<file path="config.mk">
export PLATFORM = asap7
export DESIGN_NAME = axi4_lite_read_arbiter
export DESIGN_NICKNAME = d
export VERILOG_FILES = /design/src/rtl/axi4_lite_read_arbiter_pkg.sv /design/src/rtl/axi4_lite_rr_arbiter.sv /design/src/rtl/axi4_lite_read_arbiter.sv
export SDC_FILE = /design/constraint.sdc
export NUM_CORES = 1
export LEC_CHECK = 0
export BUFFER_PORTS_ARGS = -buffer_cell BUFx4_ASAP7_75t_R
export CAP_MARGIN = 20
export CORE_AREA = 1 1 11.2 11.4
export CORNER = WC
export DETAILED_ROUTE_END_ITERATION = 10
export DIE_AREA = 0 0 12.2 12.4
export PLACE_DENSITY = 0.91
export SYNTH_ARGS = -nofsm -noshare
export SYNTH_HDL_FRONTEND = slang
export SYNTH_SLANG_ARGS = --single-unit
export TNS_END_PERCENT = 20
</file>
<file path="constraint.sdc">
# times in ps, capacitances in fF
create_clock -name aclk -period 1060 [get_ports aclk]
set_input_delay 106 -clock aclk [delete_from_list [all_inputs] [get_ports aclk]]
set_output_delay 106 -clock aclk [all_outputs]
set_load 1 [all_outputs]
</file>
<file path="src/rtl/axi4_lite_read_arbiter_pkg.sv">
// Purpose: shared types and constants for the AXI4-Lite read arbiter.
// Latency: n/a (package only).
// Backpressure: n/a (package only).
// Contents: FSM state enum, AXI response codes, default widths, rr pointer helper.
package axi4_lite_read_arbiter_pkg;

    localparam int DEFAULT_NUM_MASTERS   = 2;
    localparam int DEFAULT_ADDRESS_WIDTH = 32;
    localparam int DEFAULT_DATA_WIDTH    = 32;
    localparam int PROT_WIDTH            = 3;
    localparam int RESP_WIDTH            = 2;
    localparam int GRANT_WIDTH           = 2;

    typedef enum logic [2:0] {
        ST_IDLE = 3'd0,
        ST_ADDR = 3'd1,
        ST_DATA = 3'd2,
        ST_RESP = 3'd3,
        ST_ERR  = 3'd4
    } arb_state_e;

    typedef enum logic [RESP_WIDTH-1:0] {
        RESP_OKAY   = 2'b00,
        RESP_EXOKAY = 2'b01,
        RESP_SLVERR = 2'b10,
        RESP_DECERR = 2'b11
    } axi_resp_e;

    // Index following cur, wrapping at num-1 back to 0.
    function automatic logic [GRANT_WIDTH-1:0] next_ptr(input logic [GRANT_WIDTH-1:0] cur,
                                                        input int num);
        if (int'(cur) >= num - 1) begin
            return '0;
        end
        return cur + 2'd1;
    endfunction

endpackage

</file>
<file path="src/rtl/axi4_lite_rr_arbiter.sv">
// Purpose: round-robin pick of the first request at or after rr_ptr, wrapping.
// Latency: combinational, zero cycles.
// Backpressure: none; the caller decides whether the grant is consumed.
// Ports: req (request vector), rr_ptr (search start) -> gnt (one-hot), gnt_idx (binary index).
module axi4_lite_rr_arbiter
    import axi4_lite_read_arbiter_pkg::*;
#(
    parameter int NUM_MASTERS = DEFAULT_NUM_MASTERS
) (
    input  logic [NUM_MASTERS-1:0] req,
    input  logic [GRANT_WIDTH-1:0] rr_ptr,
    output logic [NUM_MASTERS-1:0] gnt,
    output logic [GRANT_WIDTH-1:0] gnt_idx
);

    logic found;

    // Two passes: first the slots at or above the pointer, then the wrapped
    // slots below it. The first hit wins.
    always_comb begin
        gnt     = '0;
        gnt_idx = '0;
        found   = 1'b0;
        for (int i = 0; i < NUM_MASTERS; i++) begin
            if (!found && req[i] && (i >= int'(rr_ptr))) begin
                found   = 1'b1;
                gnt[i]  = 1'b1;
                gnt_idx = GRANT_WIDTH'(i);
            end
        end
        for (int i = 0; i < NUM_MASTERS; i++) begin
            if (!found && req[i]) begin
                found   = 1'b1;
                gnt[i]  = 1'b1;
                gnt_idx = GRANT_WIDTH'(i);
            end
        end
    end

endmodule

</file>
<file path="src/rtl/axi4_lite_read_arbiter.sv">
// Purpose: shares one AXI4-Lite read channel among NUM_MASTERS requesters, one transaction at a time.
// Latency: AR out 1 cycle after upstream handshake; R out 1 cycle after downstream R beat.
// Backpressure: upstream AR stalls while a transaction is in flight; R held until s_rready of the owner.
// Ports: s_ar*/s_r* per-master upstream slices, m_ar*/m_r* downstream, grant_id debug owner index.
module axi4_lite_read_arbiter
    import axi4_lite_read_arbiter_pkg::*;
#(
    parameter int NUM_MASTERS   = DEFAULT_NUM_MASTERS,
    parameter int ADDRESS_WIDTH = DEFAULT_ADDRESS_WIDTH,
    parameter int DATA_WIDTH    = DEFAULT_DATA_WIDTH,
    parameter logic [ADDRESS_WIDTH-1:0] MIN_ADDRESS = 32'h0000_0000,
    parameter logic [ADDRESS_WIDTH-1:0] MAX_ADDRESS = 32'hffff_ffff
) (
    input  logic                                aclk,
    input  logic                                aresetn,
    input  logic [NUM_MASTERS*ADDRESS_WIDTH-1:0] s_araddr,
    input  logic [NUM_MASTERS*3-1:0]            s_arprot,
    input  logic [NUM_MASTERS-1:0]              s_arvalid,
    output logic [NUM_MASTERS-1:0]              s_arready,
    output logic [DATA_WIDTH-1:0]               s_rdata,
    output logic [1:0]                          s_rresp,
    output logic [NUM_MASTERS-1:0]              s_rvalid,
    input  logic [NUM_MASTERS-1:0]              s_rready,
    output logic [ADDRESS_WIDTH-1:0]            m_araddr,
    output logic [2:0]                          m_arprot,
    output logic                                m_arvalid,
    input  logic                                m_arready,
    input  logic [DATA_WIDTH-1:0]               m_rdata,
    input  logic [1:0]                          m_rresp,
    input  logic                                m_rvalid,
    output logic                                m_rready,
    output logic [1:0]                          grant_id
);

    arb_state_e                 state_q, state_d;
    logic [GRANT_WIDTH-1:0]     rr_ptr_q, rr_ptr_d;
    logic [GRANT_WIDTH-1:0]     grant_id_q, grant_id_d;
    logic [ADDRESS_WIDTH-1:0]   addr_q, addr_d;
    logic [PROT_WIDTH-1:0]      prot_q, prot_d;
    logic [DATA_WIDTH-1:0]      rdata_q, rdata_d;
    logic [RESP_WIDTH-1:0]      rresp_q, rresp_d;

    logic [NUM_MASTERS-1:0]     gnt;
    logic [GRANT_WIDTH-1:0]     gnt_idx;
    logic [ADDRESS_WIDTH-1:0]   sel_addr;
    logic [PROT_WIDTH-1:0]      sel_prot;
    logic [ADDRESS_WIDTH:0]     below_min;
    logic [ADDRESS_WIDTH:0]     above_max;
    logic                       addr_ok;
    logic                       rsp_phase;
    logic                       rsp_done;

    axi4_lite_rr_arbiter #(
        .NUM_MASTERS (NUM_MASTERS)
    ) u_rr (
        .req     (s_arvalid),
        .rr_ptr  (rr_ptr_q),
        .gnt     (gnt),
        .gnt_idx (gnt_idx)
    );

    // Mux the winner's AR slice.
    always_comb begin
        sel_addr = '0;
        sel_prot = '0;
        for (int i = 0; i < NUM_MASTERS; i++) begin
            if (gnt[i]) begin
                sel_addr = s_araddr[i*ADDRESS_WIDTH +: ADDRESS_WIDTH];
                sel_prot = s_arprot[i*3 +: 3];
            end
        end
    end

    // Range check via the borrow bit of widened subtractions, which stays
    // well-formed even when a bound sits at the edge of the address space.
    assign below_min = {1'b0, sel_addr} - {1'b0, MIN_ADDRESS};
    assign above_max = {1'b0, MAX_ADDRESS} - {1'b0, sel_addr};
    assign addr_ok   = !below_min[ADDRESS_WIDTH] && !above_max[ADDRESS_WIDTH];

    assign rsp_phase = (state_q == ST_RESP) || (state_q == ST_ERR);

    always_comb begin
        s_rvalid = '0;
        for (int i = 0; i < NUM_MASTERS; i++) begin
            s_rvalid[i] = rsp_phase && (grant_id_q == GRANT_WIDTH'(i));
        end
    end

    // s_rvalid is one-hot on the owner, so this is the owner's R handshake.
    assign rsp_done = |(s_rvalid & s_rready);

    always_comb begin
        state_d    = state_q;
        rr_ptr_d   = rr_ptr_q;
        grant_id_d = grant_id_q;
        addr_d     = addr_q;
        prot_d     = prot_q;
        rdata_d    = rdata_q;
        rresp_d    = rresp_q;
        case (state_q)
            ST_IDLE: begin
                if (|gnt) begin
                    grant_id_d = gnt_idx;
                    addr_d     = sel_addr;
                    prot_d     = sel_prot;
                    if (addr_ok) begin
                        state_d = ST_ADDR;
                    end else begin
                        // Decode error is answered locally with zero data.
                        state_d = ST_ERR;
                        rdata_d = '0;
                        rresp_d = RESP_DECERR;
                    end
                end
            end
            ST_ADDR: begin
                if (m_arready) begin
                    state_d = ST_DATA;
                end
            end
            ST_DATA: begin
                if (m_rvalid) begin
                    rdata_d = m_rdata;
                    rresp_d = m_rresp;
                    state_d = ST_RESP;
                end
            end
            ST_RESP, ST_ERR: begin
                if (rsp_done) begin
                    state_d  = ST_IDLE;
                    rr_ptr_d = next_ptr(grant_id_q, NUM_MASTERS);
                end
            end
            default: begin
                state_d = ST_IDLE;
            end
        endcase
    end

    always_ff @(posedge aclk) begin
        if (!aresetn) begin
            state_q    <= ST_IDLE;
            rr_ptr_q   <= '0;
            grant_id_q <= '0;
            addr_q     <= '0;
            prot_q     <= '0;
            rdata_q    <= '0;
            rresp_q    <= '0;
        end else begin
            state_q    <= state_d;
            rr_ptr_q   <= rr_ptr_d;
            grant_id_q <= grant_id_d;
            addr_q     <= addr_d;
            prot_q     <= prot_d;
            rdata_q    <= rdata_d;
            rresp_q    <= rresp_d;
        end
    end

    // Only the IDLE grant is combinational; everything else decodes flops.
    assign s_arready = (state_q == ST_IDLE) ? gnt : '0;
    assign m_arvalid = (state_q == ST_ADDR);
    assign m_rready  = (state_q == ST_DATA);
    assign m_araddr  = addr_q;
    assign m_arprot  = prot_q;
    assign s_rdata   = rdata_q;
    assign s_rresp   = rresp_q;
    assign grant_id  = grant_id_q;

endmodule

</file>
## After elaboration in Yosys (flattened, before gate mapping)

Cells that the tools add are included.
W data, S select, Z words.

- Bits in registers: 76
- Bits in read-only memories: 0
- Bits in latches: 0
- Output and inout bits: 77
- Memories kept: 0
- Bits in writable memories: 0

- Reductions and logical operators: 21
- Magnitude comparators: 3
- Multipliers: 0
- Divide/modulo/power cells: 0
- Eq/ne operators: 10
- Multiplexer cells: 33
- Add/sub/neg operators: 2
- Shift-type cells: 0
- Bitwise operators: 1

Operator list:

| operator | count |
|---|---|
| $mux W32 | 5 |
| $pmux W32 S2 | 1 |
| $sub A32 B32 Y33 const A | 1 |
| $mux W3 | 7 |
| $mux W1 | 12 |
| $mux W2 | 6 |
| $pmux W3 S4 | 1 |
| $ne A2 B2 Y1 const B | 4 |
| $reduce_and A4 Y1 | 2 |
| $logic_and A1 B1 Y1 | 7 |
| $eq A3 B2 Y1 const B | 2 |
| $reduce_or A2 Y1 | 3 |
| $ge A1 B2 Y1 const A | 2 |
| $pmux W2 S2 | 1 |
| $reduce_and A2 Y1 | 2 |
| $eq A3 B1 Y1 const B | 1 |
| $eq A3 B3 Y1 const B | 1 |
| $logic_not A1 Y1 | 3 |
| $logic_not A3 Y1 | 1 |
| $add A2 B1 Y2 const B | 1 |
| $and A2 B2 Y2 | 1 |
| $eq A2 B1 Y1 const B | 1 |
| $ge A2 B1 Y1 const B | 1 |
| $logic_not A2 Y1 | 1 |
| other kinds (3) | 3 |

## Depth between registers and ports, before layout

Gate-level depths: netlist of the first run.

- Depth after elaboration: 18
- Mapped depth: 8
- Mapped depth without buffers: 4

## Modules after synthesis

A second synthesis of the first run with hierarchy kept.

- Cells, all modules: 436
- Area, all modules: 55.506 µm²

By module, submodules not included:

| module | area each (µm²) | cells an instance | sequential area each (µm²) | instances |
|---|---|---|---|---|
| axi4_lite_read_arbiter | 54.792 | 427 | 21.578 | 1 |
| axi4_lite_rr_arbiter | 0.714 | 9 | 0.000 | 1 |

## Least setup slack after synthesis of the first run

No wires, ideal clock.

- Path type: input-to-output
- From: input port s_arvalid[1]
- To: output port s_arready[0]
- Slack: 700.3 ps
- Required time: 954.0 ps
- Stages on the path: 4
- Arrival time: 253.7 ps
- Buffers on the path: 1
- Cell sequence: INVx1 OA21x2 BUFx2 AND3x1

- Longest elaborated chain between the ends: 7

Ends and longest elaborated chain:

| item | RTL line | RTL |
|---|---|---|
| from (decl) | axi4_lite_read_arbiter.sv:18 | `input logic [NUM_MASTERS-1:0] s_arvalid,` |
| $logic_and A1 B1 Y1 (2 in a row) | axi4_lite_rr_arbiter.sv:25 | `if (!found && req[i] && (i >= int'(rr_ptr))) begin` |
| $mux W1 | axi4_lite_rr_arbiter.sv:25 |  |
| $logic_not A1 Y1 | axi4_lite_rr_arbiter.sv:32 | `if (!found && req[i]) begin` |
| $logic_and A1 B1 Y1 | axi4_lite_rr_arbiter.sv:32 |  |
| $mux W1 | axi4_lite_rr_arbiter.sv:32 |  |
| $mux W2 | axi4_lite_read_arbiter.sv:161 | `assign s_arready = (state_q == ST_IDLE) ? gnt : '0;` |
| to (decl) | axi4_lite_read_arbiter.sv:19 | `output logic [NUM_MASTERS-1:0] s_arready,` |

Every way passes these cells.

## Final worst setup path of the first run

- From: register rr_ptr_q[0]
- To: output port s_arready[0]

- Longest elaborated chain between the ends: 11
- Elaborated cells between the ends (all ways): 12
- Those cells by class: 2 x order compare; 4 x mux; 6 x reduce/logical

Ends and longest elaborated chain:

| item | RTL line | RTL |
|---|---|---|
| from (decl) | axi4_lite_read_arbiter.sv:36 | `logic [GRANT_WIDTH-1:0] rr_ptr_q, rr_ptr_d;` |
| from (signal assigned) | axi4_lite_read_arbiter.sv:151 | `rr_ptr_q <= rr_ptr_d;` |
| $ge A1 B2 Y1 | axi4_lite_rr_arbiter.sv:25 |  |
| $logic_and A1 B1 Y1 | axi4_lite_rr_arbiter.sv:25 |  |
| $mux W1 | axi4_lite_rr_arbiter.sv:25 |  |
| $logic_not A1 Y1 | axi4_lite_rr_arbiter.sv:25 |  |
| $logic_and A1 B1 Y1 (2 in a row) | axi4_lite_rr_arbiter.sv:25 |  |
| $mux W1 | axi4_lite_rr_arbiter.sv:25 |  |
| $logic_not A1 Y1 | axi4_lite_rr_arbiter.sv:32 |  |
| $logic_and A1 B1 Y1 | axi4_lite_rr_arbiter.sv:32 |  |
| $mux W1 * | axi4_lite_rr_arbiter.sv:32 |  |
| $mux W2 * | axi4_lite_read_arbiter.sv:161 |  |

Mark *: on every way between the ends. The rest lies on a longest branch, timed or not.

==> impl_results.md, run 1 <==
- Routability cong.: roughly 0.57
- Row count: 38
- Syn nets: between 500 and 600
- CTS resizes: 0
- CP Capture Type: primary output
- CP delay by family, top: compound AO/OA/AOI/OAI gates
- Hold bufs inserted after CTS: 0
- Via count: between 4000 and 5000
- Max IR drop VDD: ~0.96 mV
- Setup WS pre-CTS: approximately 570 ps
- Drt wl/cell: between 1.5 and 2 um
- Register bit total from synthesis: between 70 and 80
- Worst hold path endpoint: s_rdata[22]
- Crit Reg-Reg Startpoint: state_q[1]
- Nets: 665
- First-pass GRT wire length: around 1.9 mm
- Compound-cell area share of the yosys netlist: 0.192
- Setup violations, final: 0
- Max clock buf depth: 2
- Startpoint of the worst hold path: m_rdata[22]
- DRT antenna net count: 0
- Pre-antenna DRT Iters: 4
- Share of layout cells above drive strength 1: 0.445
- Final period util: 0.484
- Yosys top cell by area: DFFHQNx1
- R2R depth: 5
- Buf+Inv Stages, Crit Path: 1
- Final WL: 1.19 mm
- Port buffer count: about 190
- Cell count after synthesis: 419
- Drt drc: 0
- Setup Skew: between 7 and 8 ps
- CP Cell Sequence: OA21x2 -> AND3x1 -> BUFx4
- Worst-Margin Slew: roughly 210 ps
- Skew-Pair Late Insertion Delay: 94 ps
- Root buf cell: BUFx2
- Gr ovfl total: 0
- Vias in the first global route: 3923
- Cell leakage power: around 0.96 uW
- Max-slew headroom: 0.340
- Total CTS buffers: 9
- Fin. max-slew vios: 0
- Max-cap violations: 0
- Die outline area: 151 um^2
- Post-CTS Setup Bufs: 0
- GR Util All Layers: 0.0965
- Worst path arrival time: approximately 410 ps
- Ys async rst share: 0
- Antenna diodes: 0
- Slowest library cell on the worst path: OA21x2
- Min Tclk post-route: just over 500 ps
- Seq/Total Area, Yosys: 0.409
- Most instantiated cells after synthesis: 77 x INVx1, 73 x DFFHQNx1, 70 x NAND2x1
- CTS clk-pin slew, worst paths: 50 ps
- Dpl cell area: between 60 and 70 um^2
- IO Count: around 190
- Die X: between 10 and 15 um
- Vias per cell: about 6.4
- Area growth syn-to-layout: 30.8%
- CTS Sinks: 73
- Outcome: completed
- Mapped Area: ~52 um^2
- H-tree depth: 3
- Synth top area cells: DFFHQNx1 41%, NAND2x1 12%, AO221x1 9.8%, OA211x2 7.8%, AND3x1 6.6%
- Main flop type after synthesis: DFFHQNx1
- Initial Utilization: 0.500
- Delay of the slowest critical-path stage: 110 ps
- Mapped Avg Cell Area: 0.124 um^2
- Adder-Cell Fraction of Synth Area: 0
- Final Core Density: 0.654
- Synth Warn #: 1
- Worst hold path class: input port to flop
- CP startpoint kind: flop
- Final Cell Area: approximately 68 um^2
- Core outline area: approximately 100 um^2
- CP Class: flop to primary output
- RSZ-0062 raised after global routing: false
- Simple-gate share of the synthesized area: 0.203
- Die Height: approximately 12 um
- R2R Path End: m_arprot[0]
- Synth top area share: 0.409
- Total power draw: between 150 and 200 uW
- Initial DRC count: 199
- Power Dens Cells: between 2000 and 2500 nW/um^2
- Main combinational cell family by area after synthesis: simple AND/OR/NAND/NOR gates
- CP startpoint: rr_ptr_q[0]
- Hold path depth: 2
- Post-synth cell types: 20
- Hpwl dp: ~900 um
- Clock tree from TritonCTS: done
- Top-count cell post-synth: INVx1
- R2R setup slack: ~570 ps
- Data required, critical path: about 950 ps
- Fmax achieved: slightly below 2000 MHz
- Xor and xnor area share after synthesis: 0
- Setup TNS: 0 ps
- Final hold vios: 0
- Peak fanout along the critical path: 36
- Pin count of the biggest net entering global routing: between 70 and 80
- Worst setup margin: between 500 and 600 ps
[final cells by class]
type                    count  area [um^2]
clock buffers              13         1.08
well taps                  76         2.22
tie cells                   1       0.0437
fillers                   504         36.0
repair buffers            190         19.4
inverters                  79         3.51
flip-flops and latches     73         21.3
multi-input cells         199         20.6
[cells in the final DEF, fill, tap and decap left out, drive strengths merged]
cell    instances
AND3           39
NOR2            2
OA211          35
TIELO           1
AOI21           3
DFFHQN         73
AO21            3
INV            79
OA21            2
BUF           203
AO221          35
NAND2          70
OR3             5
AND2            5
[flip-flops by register name, summed over array words and instances (netlist names)]
register,flops
grant_id,1
s_rdata,32
m_arprot,3
state_q,2
m_araddr,32
s_rresp,2
rr_ptr_q,1
[worst reg2reg max path: stages, from the launching register on]
cell and delay (ps):
DFFHQNx1 127, INVx2 34, OR3x1 68, BUFx5 117, AO221x1 86, AND3x1 39
[power breakdown]
part | leakage, uW | switching [uW] | total (uW) | internal (uW)
sequential | 0.197 | 4.83 | 78.7 | 73.7
clock | 0.0151 | 19.8 | 31.2 | 11.4
combinational | 0.744 | 18.7 | 49.5 | 30.1
[logic make-up after synthesis]
logic type	Yosys count
compound gates	78
buf+inv	146
flops	73
other cells	1
simple gates	121
[layer usage]
layer / global-route usage / vias to the layer above / routed length, um
M6: 0 / 0 / 0
M2: 0.196 / 2019 / 406
M5: 0.0376 / 0 / 66
M4: 0.0797 / 90 / 227
M7: 0 / - / 0
M1: - / 1604 / -
M3: 0.167 / 321 / 492
[worst max path at each step]
stage | cells after the start | to | slack [ps]
2_1_floorplan | 4 | s_arready[0] | 700
3_3_place_gp | 6 | m_araddr[31] | 583
3_5_place_dp | 6 | m_araddr[24] | 572
4_1_cts | 3 | s_arready[0] | 543
5_1_grt | 3 | s_arready[0] | 519
6_report | 3 | s_arready[0] | 547
[through the flow]
stage               hold WS (ps)  instances
floorplan                   94.9        419
global placement            97.4        618
detailed placement          96.9        618
CTS                         61.4        631
global route                50.4        631
finish                      65.3        631
No activity file was read; power rests on OpenSTA's default activity.
==> run 2: changes to the inputs <==
--- a/config.mk
+++ b/config.mk
@@ -5,13 +5,14 @@
 export SDC_FILE = /design/constraint.sdc
 export NUM_CORES = 1
 export LEC_CHECK = 0
+export ABC_AREA = 1
 export BUFFER_PORTS_ARGS = -buffer_cell BUFx4_ASAP7_75t_R
 export CAP_MARGIN = 20
-export CORE_AREA = 1 1 11.2 11.4
+export CORE_AREA = 1 1 11.6 11.8
 export CORNER = WC
 export DETAILED_ROUTE_END_ITERATION = 10
-export DIE_AREA = 0 0 12.2 12.4
-export PLACE_DENSITY = 0.91
+export DIE_AREA = 0 0 12.6 12.8
+export PLACE_DENSITY = 0.87
 export SYNTH_ARGS = -nofsm -noshare
 export SYNTH_HDL_FRONTEND = slang
 export SYNTH_SLANG_ARGS = --single-unit
==> constraint.sdc (replaced) <==
# times in ps, capacitances in fF
create_clock -name aclk -period 540 [get_ports aclk]
set_input_delay 54 -clock aclk [delete_from_list [all_inputs] [get_ports aclk]]
set_output_delay 54 -clock aclk [all_outputs]
set_load 1 [all_outputs]
==> run 2 against run 1 <==
Die area rose by 6.6%. Sequential cell count did not move. Global-route usage rose by 0.67 points. Synthesized cell count rose by 1.4%. Combinational power rose by 150%. Core utilization rose by 3.5 points. Via count rose by 10%. Critical path depth rose by 2. First-iteration DRC count fell by 70%. Highest routed layer unchanged.
==> impl_results.md, run 2 <==
- Outcome: completed
- GR Util All Layers: 0.103
- Core outline area: 111 um^2
- CTS Sinks: between 70 and 80
- Cell count after synthesis: between 400 and 500
- Gr ovfl total: 0
- Clock tree from TritonCTS: done
- Vias in the first global route: between 4000 and 5000
- RSZ-0062 raised after global routing: false
- CP startpoint kind: flop
- Worst hold path class: input port to flop
- Hpwl dp: around 980 um
- Peak fanout along the critical path: 36
- Seq/Total Area, Yosys: 0.399
- Skew-Pair Late Insertion Delay: ~93 ps
- Final WL: approximately 1.3 mm
- Reg area: 21.3 um^2
- Die outline area: 161 um^2
- Fin. max-slew vios: 0
- Max-slew headroom: 0.324
- Min Tclk post-route: approximately 440 ps
- Total CTS buffers: 9
- Drt wl/cell: around 1.9 um
- Area growth syn-to-layout: 43.1%
- Syn nets: 537
- Setup WS pre-CTS: 114 ps
- First-pass GRT wire length: 2.16 mm
- Simple-gate share of the synthesized area: 0.0994
- Root buf cell: BUFx2
- Routed length on M3: around 660 um
- Register bit total from synthesis: 73
- DP Cell Count: roughly 640
- Most common cell after layout, fill and taps aside: BUFx4
- Synth Warn #: 1
- Adder-Cell Fraction of Synth Area: 0
- Die Height: around 13 um
- H-tree depth: 3
- Main flop type after synthesis: DFFHQNx1
- Max clock buf depth: 2
- Worst-Margin Slew: ~220 ps
- Pre-antenna DRT Iters: 3
- Initial DRC count: 59
- Nets: about 750
- Via count: 4440
- Worst path arrival time: 508 ps
- Data required, critical path: between 600 and 700 ps
- Mapped Area: 53.4 um^2
- Ys async rst share: 0
- Main combinational cell family by area after synthesis: compound AO/OA/AOI/OAI gates
- Routability cong.: ~0.54
- Die X: around 13 um
- CP Class: flop to flop
- Top-count cell post-synth: INVx1
- Most frequent cells in the layout: 187 x BUFx4, 85 x BUFx2, 78 x INVx1
- Drt drc: 0
- M4 routed WL: ~150 um
- IO Count: 189
- Setup violations, final: 0
- CTS resizes: 0
- Max-cap violations: 0
- Xor and xnor area share after synthesis: 0
- Compound-cell area share of the yosys netlist: 0.326
- Initial Utilization: 0.482
- Post-CTS Setup Bufs: 0
- Cell leakage power: roughly 1.1 uW
- Power Dens Cells: 4510 nW/um^2
- Setup TNS: 0 ps
- Share of layout cells above drive strength 1: 0.510
- CTS clk-pin slew, worst paths: about 50 ps
- Yosys top cell by area: DFFHQNx1
- DRT antenna net count: 0
- Area of the multi-input gates: between 20 and 25 um^2
- Most instantiated cells after synthesis: 79 x INVx1, 73 x DFFHQNx1, 38 x AOI21x1, 38 x NAND2x1, 37 x AO21x1
- Antenna diodes: 0
- Row count: 39
- Pin count of the biggest net entering global routing: 38
- Port buffer count: 187
- Worst setup margin: roughly 100 ps
- Total power draw: around 340 uW
- Vias per cell: ~6.2
- M2 wire length: 423 um
- Setup Skew: between 8 and 9 ps
- Post-synth cell types: 23
- Non-Filler Instances: 721
- Max IR drop VDD: about 2.3 mV
- Final hold vios: 0
- Fmax achieved: roughly 2300 MHz
- CP Capture Type: flop
- Filler Cells Inserted: 496
- Synth top area share: 0.399
- Hold Worst Slack: 13.7 ps
- Final period util: 0.812
- Synth top area cells: DFFHQNx1 40%, AOI22x1 9.6%, AOI21x1 8.3%, OA211x2 7.4%, INVx1 6.5%
- Mapped Avg Cell Area: 0.126 um^2
run 2: cell count changes after synthesis, sizes merged, moves of 3 or more:
cell   before  now
AND3       39    1
AO221      35    0
AOI21       3   38
AOI22       0   35
AO21        3   37
NAND2      70   39
NOR2        2    7
OR3         5    0
BUF        67   63
OAI21       0    4
INV        79   82
NAND3       0    3
run 2: where the power goes:
group | leakage (uW) | total [uW] | internal (uW) | switching (uW)
registers | 0.196 | 158 | 148 | 9.37
clock network | 0.0165 | 64.0 | 24.6 | 39.4
logic | 0.866 | 122 | 68.2 | 53.4
total | 1.08 | 344 | 241 | 102
run 2: metrics by stage:
stage	cell area, um^2	utilization
after CTS	76.4	0.689
after floorplan	53.4	-
after global routing	76.4	0.689
final	76.4	0.689
after detailed placement	70.0	0.631
after global placement	70.0	0.631
run 2: metal layers:
layer | part of all wire | vias to the layer above | track usage
M3 | 0.49 | 306 | 0.208
M6 | 0 | 0 | 0
M1 | - | 1784 | -
M4 | 0.11 | 135 | 0.0551
M5 | 0.082 | 0 | 0.0535
M2 | 0.31 | 2215 | 0.191
M7 | 0 | - | 0
run 2: kinds of logic (layout without fill, tap and decap cells):
family	count (synthesis)	after routing
compound gates	150	150
buf+inv	145	363
flops	73	73
other cells	1	1
simple gates	56	56
run 2: critical path: stages (launching register included):
cell	delay, ps
DFFHQNx1	140
AND2x2	65
OAI21x1	29
BUFx2	88
AO21x1	61
AOI21x1	21
run 2: worst paths after layout:
path / end / from / slack (ps) / cells after the start
max: m_araddr[21] / state_q[0] / 101 / 5
min: s_rdata[15] / m_rdata[15] / 14 / 2
max reg2reg: m_araddr[21] / state_q[0] / 101 / 5
min reg2reg: m_araddr[22] / m_araddr[22] / 99 / 2
run 2: cell type report:
class / instances / share of cell area
repair buffers: 268 / 0.330
multi-input cells: 206 / 0.297
flip-flops and latches: 73 / 0.279
inverters: 82 / 0.0485
well taps: 78 / 0.0298
clock buffers: 13 / 0.0147
tie cells: 1 / 0.000573
run 2: what timing repair did:
| action | in CTS | in global routing |
|---|---|---|
| setup endpoints to repair | 0 | 0 |
| endpoints found under the hold margin | 36 | 0 |
| hold buffers | 72 | 0 |
==> run 3: changes to the inputs <==
--- a/config.mk
+++ b/config.mk
@@ -8,11 +8,11 @@
 export ABC_AREA = 1
 export BUFFER_PORTS_ARGS = -buffer_cell BUFx4_ASAP7_75t_R
 export CAP_MARGIN = 20
-export CORE_AREA = 1 1 11.6 11.8
+export CORE_AREA = 1 1 12.2 12.4
 export CORNER = WC
 export DETAILED_ROUTE_END_ITERATION = 10
-export DIE_AREA = 0 0 12.6 12.8
-export PLACE_DENSITY = 0.87
+export DIE_AREA = 0 0 13.2 13.4
+export PLACE_DENSITY = 0.83
 export SYNTH_ARGS = -nofsm -noshare
 export SYNTH_HDL_FRONTEND = slang
 export SYNTH_SLANG_ARGS = --single-unit
==> constraint.sdc (replaced) <==
# times in ps, capacitances in fF
create_clock -name aclk -period 390 [get_ports aclk]
set_input_delay 39 -clock aclk [delete_from_list [all_inputs] [get_ports aclk]]
set_output_delay 39 -clock aclk [all_outputs]
set_load 1 [all_outputs]
==> run 3 against run 2 <==
Clock power rose by 100%. Core utilization fell by 5.1 points. Sequential cell count did not move. Register-to-register slack got worse by 62 ps. Setup slack got worse by 86 ps. Die area rose by 9.7%. Cell area rose by 2.8%. Cell count rose by 2.2%. Clock-buffer cell count did not move. First-iteration DRC count rose by 12%. Sequential power rose by 37%.
==> impl_results.md, run 3 (synthesis gave the netlist of run 2 again) <==
- DP Cell Count: around 650
- Area of the multi-input gates: about 23 um^2
- Total power draw: ~520 uW
- Die outline area: approximately 180 um^2
- Core outline area: 123 um^2
- Worst-Margin Slew: approximately 160 ps
- Vias per cell: around 6
- Most common cell after layout, fill and taps aside: BUFx4
- R2R depth: 7
- Share of layout cells above drive strength 1: 0.519
- Max-cap violations: 0
- Area growth syn-to-layout: 47.0%
- Pin count of the biggest net entering global routing: 37
- Initial DRC count: 66
- Setup violations, final: 0
- Via count: between 4000 and 5000
- Fmax achieved: approximately 2700 MHz
- Antenna diodes: 0
- CP endpoint: s_rvalid[1]
- Setup TNS: 0 ps
- Hpwl dp: approximately 1000 um
- Peak fanout along the critical path: 5
- CP Class: flop to primary output
- Initial Utilization: 0.434
- Max IR drop VDD: slightly below 4 mV
- Net Switching: 147 uW
- Final period util: 0.962
- R2R Path End: m_araddr[19]
- Skew-Pair Late Insertion Delay: approximately 90 ps
- Routability cong.: roughly 0.55
- Crit Reg-Reg Startpoint: rr_ptr_q[0]
- Total CTS buffers: 9
- CTS Sinks: 73
- Sw Ratio: 0.282
- Power Dens Cells: between 6000 and 7000 nW/um^2
- Outcome: completed
- Max clock buf depth: 2
- Clk pwr share: 0.249
- Min Tclk post-route: about 380 ps
- Row count: slightly above 40
- Die Height: 13.4 um
- Drt wl/cell: roughly 1.7 um
- Cell leakage power: roughly 1.1 uW
- Root buf cell: BUFx4
- Drt drc: 0
- Nets: ~760
- Fin. max-slew vios: 0
- CP startpoint kind: flop
- Final WL: roughly 1.3 mm
- DRT antenna net count: 0
- Final Core Density: 0.637
- Most frequent cells in the layout: 196 x BUFx4, 78 x INVx1, 78 x BUFx2
- GR Util All Layers: 0.0894
- Pre-antenna DRT Iters: 3
- Worst hold path class: input port to flop
- CTS clk-pin slew, worst paths: 35 ps
- Data required, critical path: 351 ps
- Final hold vios: 0
- IO Count: between 150 and 200
- Max-slew headroom: 0.502
- Vias in the first global route: roughly 4400
- Reg area: ~21 um^2
- Non-Filler Instances: 737
- Port buffer count: between 150 and 200
- Worst path arrival time: around 340 ps
- Sequential power share: 0.417
- CP Capture Type: primary output
- Clock tree from TritonCTS: done
- Comb pwr share: 0.334
- Post-CTS Setup Bufs: 0
- First-pass GRT wire length: roughly 2 mm
- CP startpoint: state_q[0]
- Gr ovfl total: 0
- R2R setup slack: about 40 ps
- Die X: between 10 and 15 um
- Filler Cells Inserted: between 500 and 600
- H-tree depth: 3
- Setup Skew: approximately 4.7 ps
- RSZ-0062 raised after global routing: true
- Int Power: 373 uW
-- run 3: worst min-delay path by stage --
stage,depth (start not counted),startpoint,end
2_1_floorplan,2,s_araddr[32],m_araddr[0]
3_3_place_gp,3,s_araddr[59],m_araddr[27]
3_5_place_dp,3,s_araddr[45],m_araddr[13]
5_1_grt,2,m_rdata[3],s_rdata[3]
4_1_cts,2,m_rdata[21],s_rdata[21]
6_report,2,m_rdata[19],s_rdata[19]
-- run 3: per-stage QoR --
step / area [um^2] / worst slack (ps) / hold WS (ps)
final: 78.5 / 14.9 / 6.41
after global routing: 78.5 / -2.06 / 0.0835
after CTS: 78.4 / 10.6 / 3.42
after detailed placement: 71.2 / 34.3 / 88.7
after global placement: 71.2 / 45.2 / 88.6
after floorplan: 53.4 / 47.0 / 48.5
-- run 3: repair_timing --
action                                  in CTS  in global routing
resized for setup                            1                  0
hold buffers                                72                  1
endpoints found under the setup margin       2                  1
hold endpoints to repair                    36                  1
-- run 3: power groups by stage --
stage / Sequential (uW) / Clock, uW / Combinational [uW]
after global placement: 224 / 0 / 160
after global routing: 218 / 136 / 183
after detailed placement: 224 / 0 / 162
after CTS: 217 / 131 / 175
after floorplan: 223 / 0 / 98.5
final: 217 / 130 / 174
-- run 3: per-layer routing --
layer | routed length (um) | GRT usage | part of all wire
M7 | 0 | 0 | 0
M3 | 593 | 0.176 | 0.46
M2 | 425 | 0.168 | 0.33
M4 | 158 | 0.0514 | 0.12
M5 | 103 | 0.0459 | 0.080
M6 | 0 | 0 | 0
-- run 3: worst max-delay path, cell delays in order, from the launching register on --
cell and delay (ps):
DFFHQNx1 85, BUFx3 46, NOR2x1 31, AND2x2 42, BUFx4 42
-- run 3: cell type report --
class                   instances  area share
flip-flops and latches         73       0.271
tie cells                       1    0.000557
clock inverters                 3     0.00279
clock buffers                  13      0.0223
well taps                      82      0.0305
inverters                      82      0.0472
multi-input cells             206       0.289
repair buffers                277       0.336
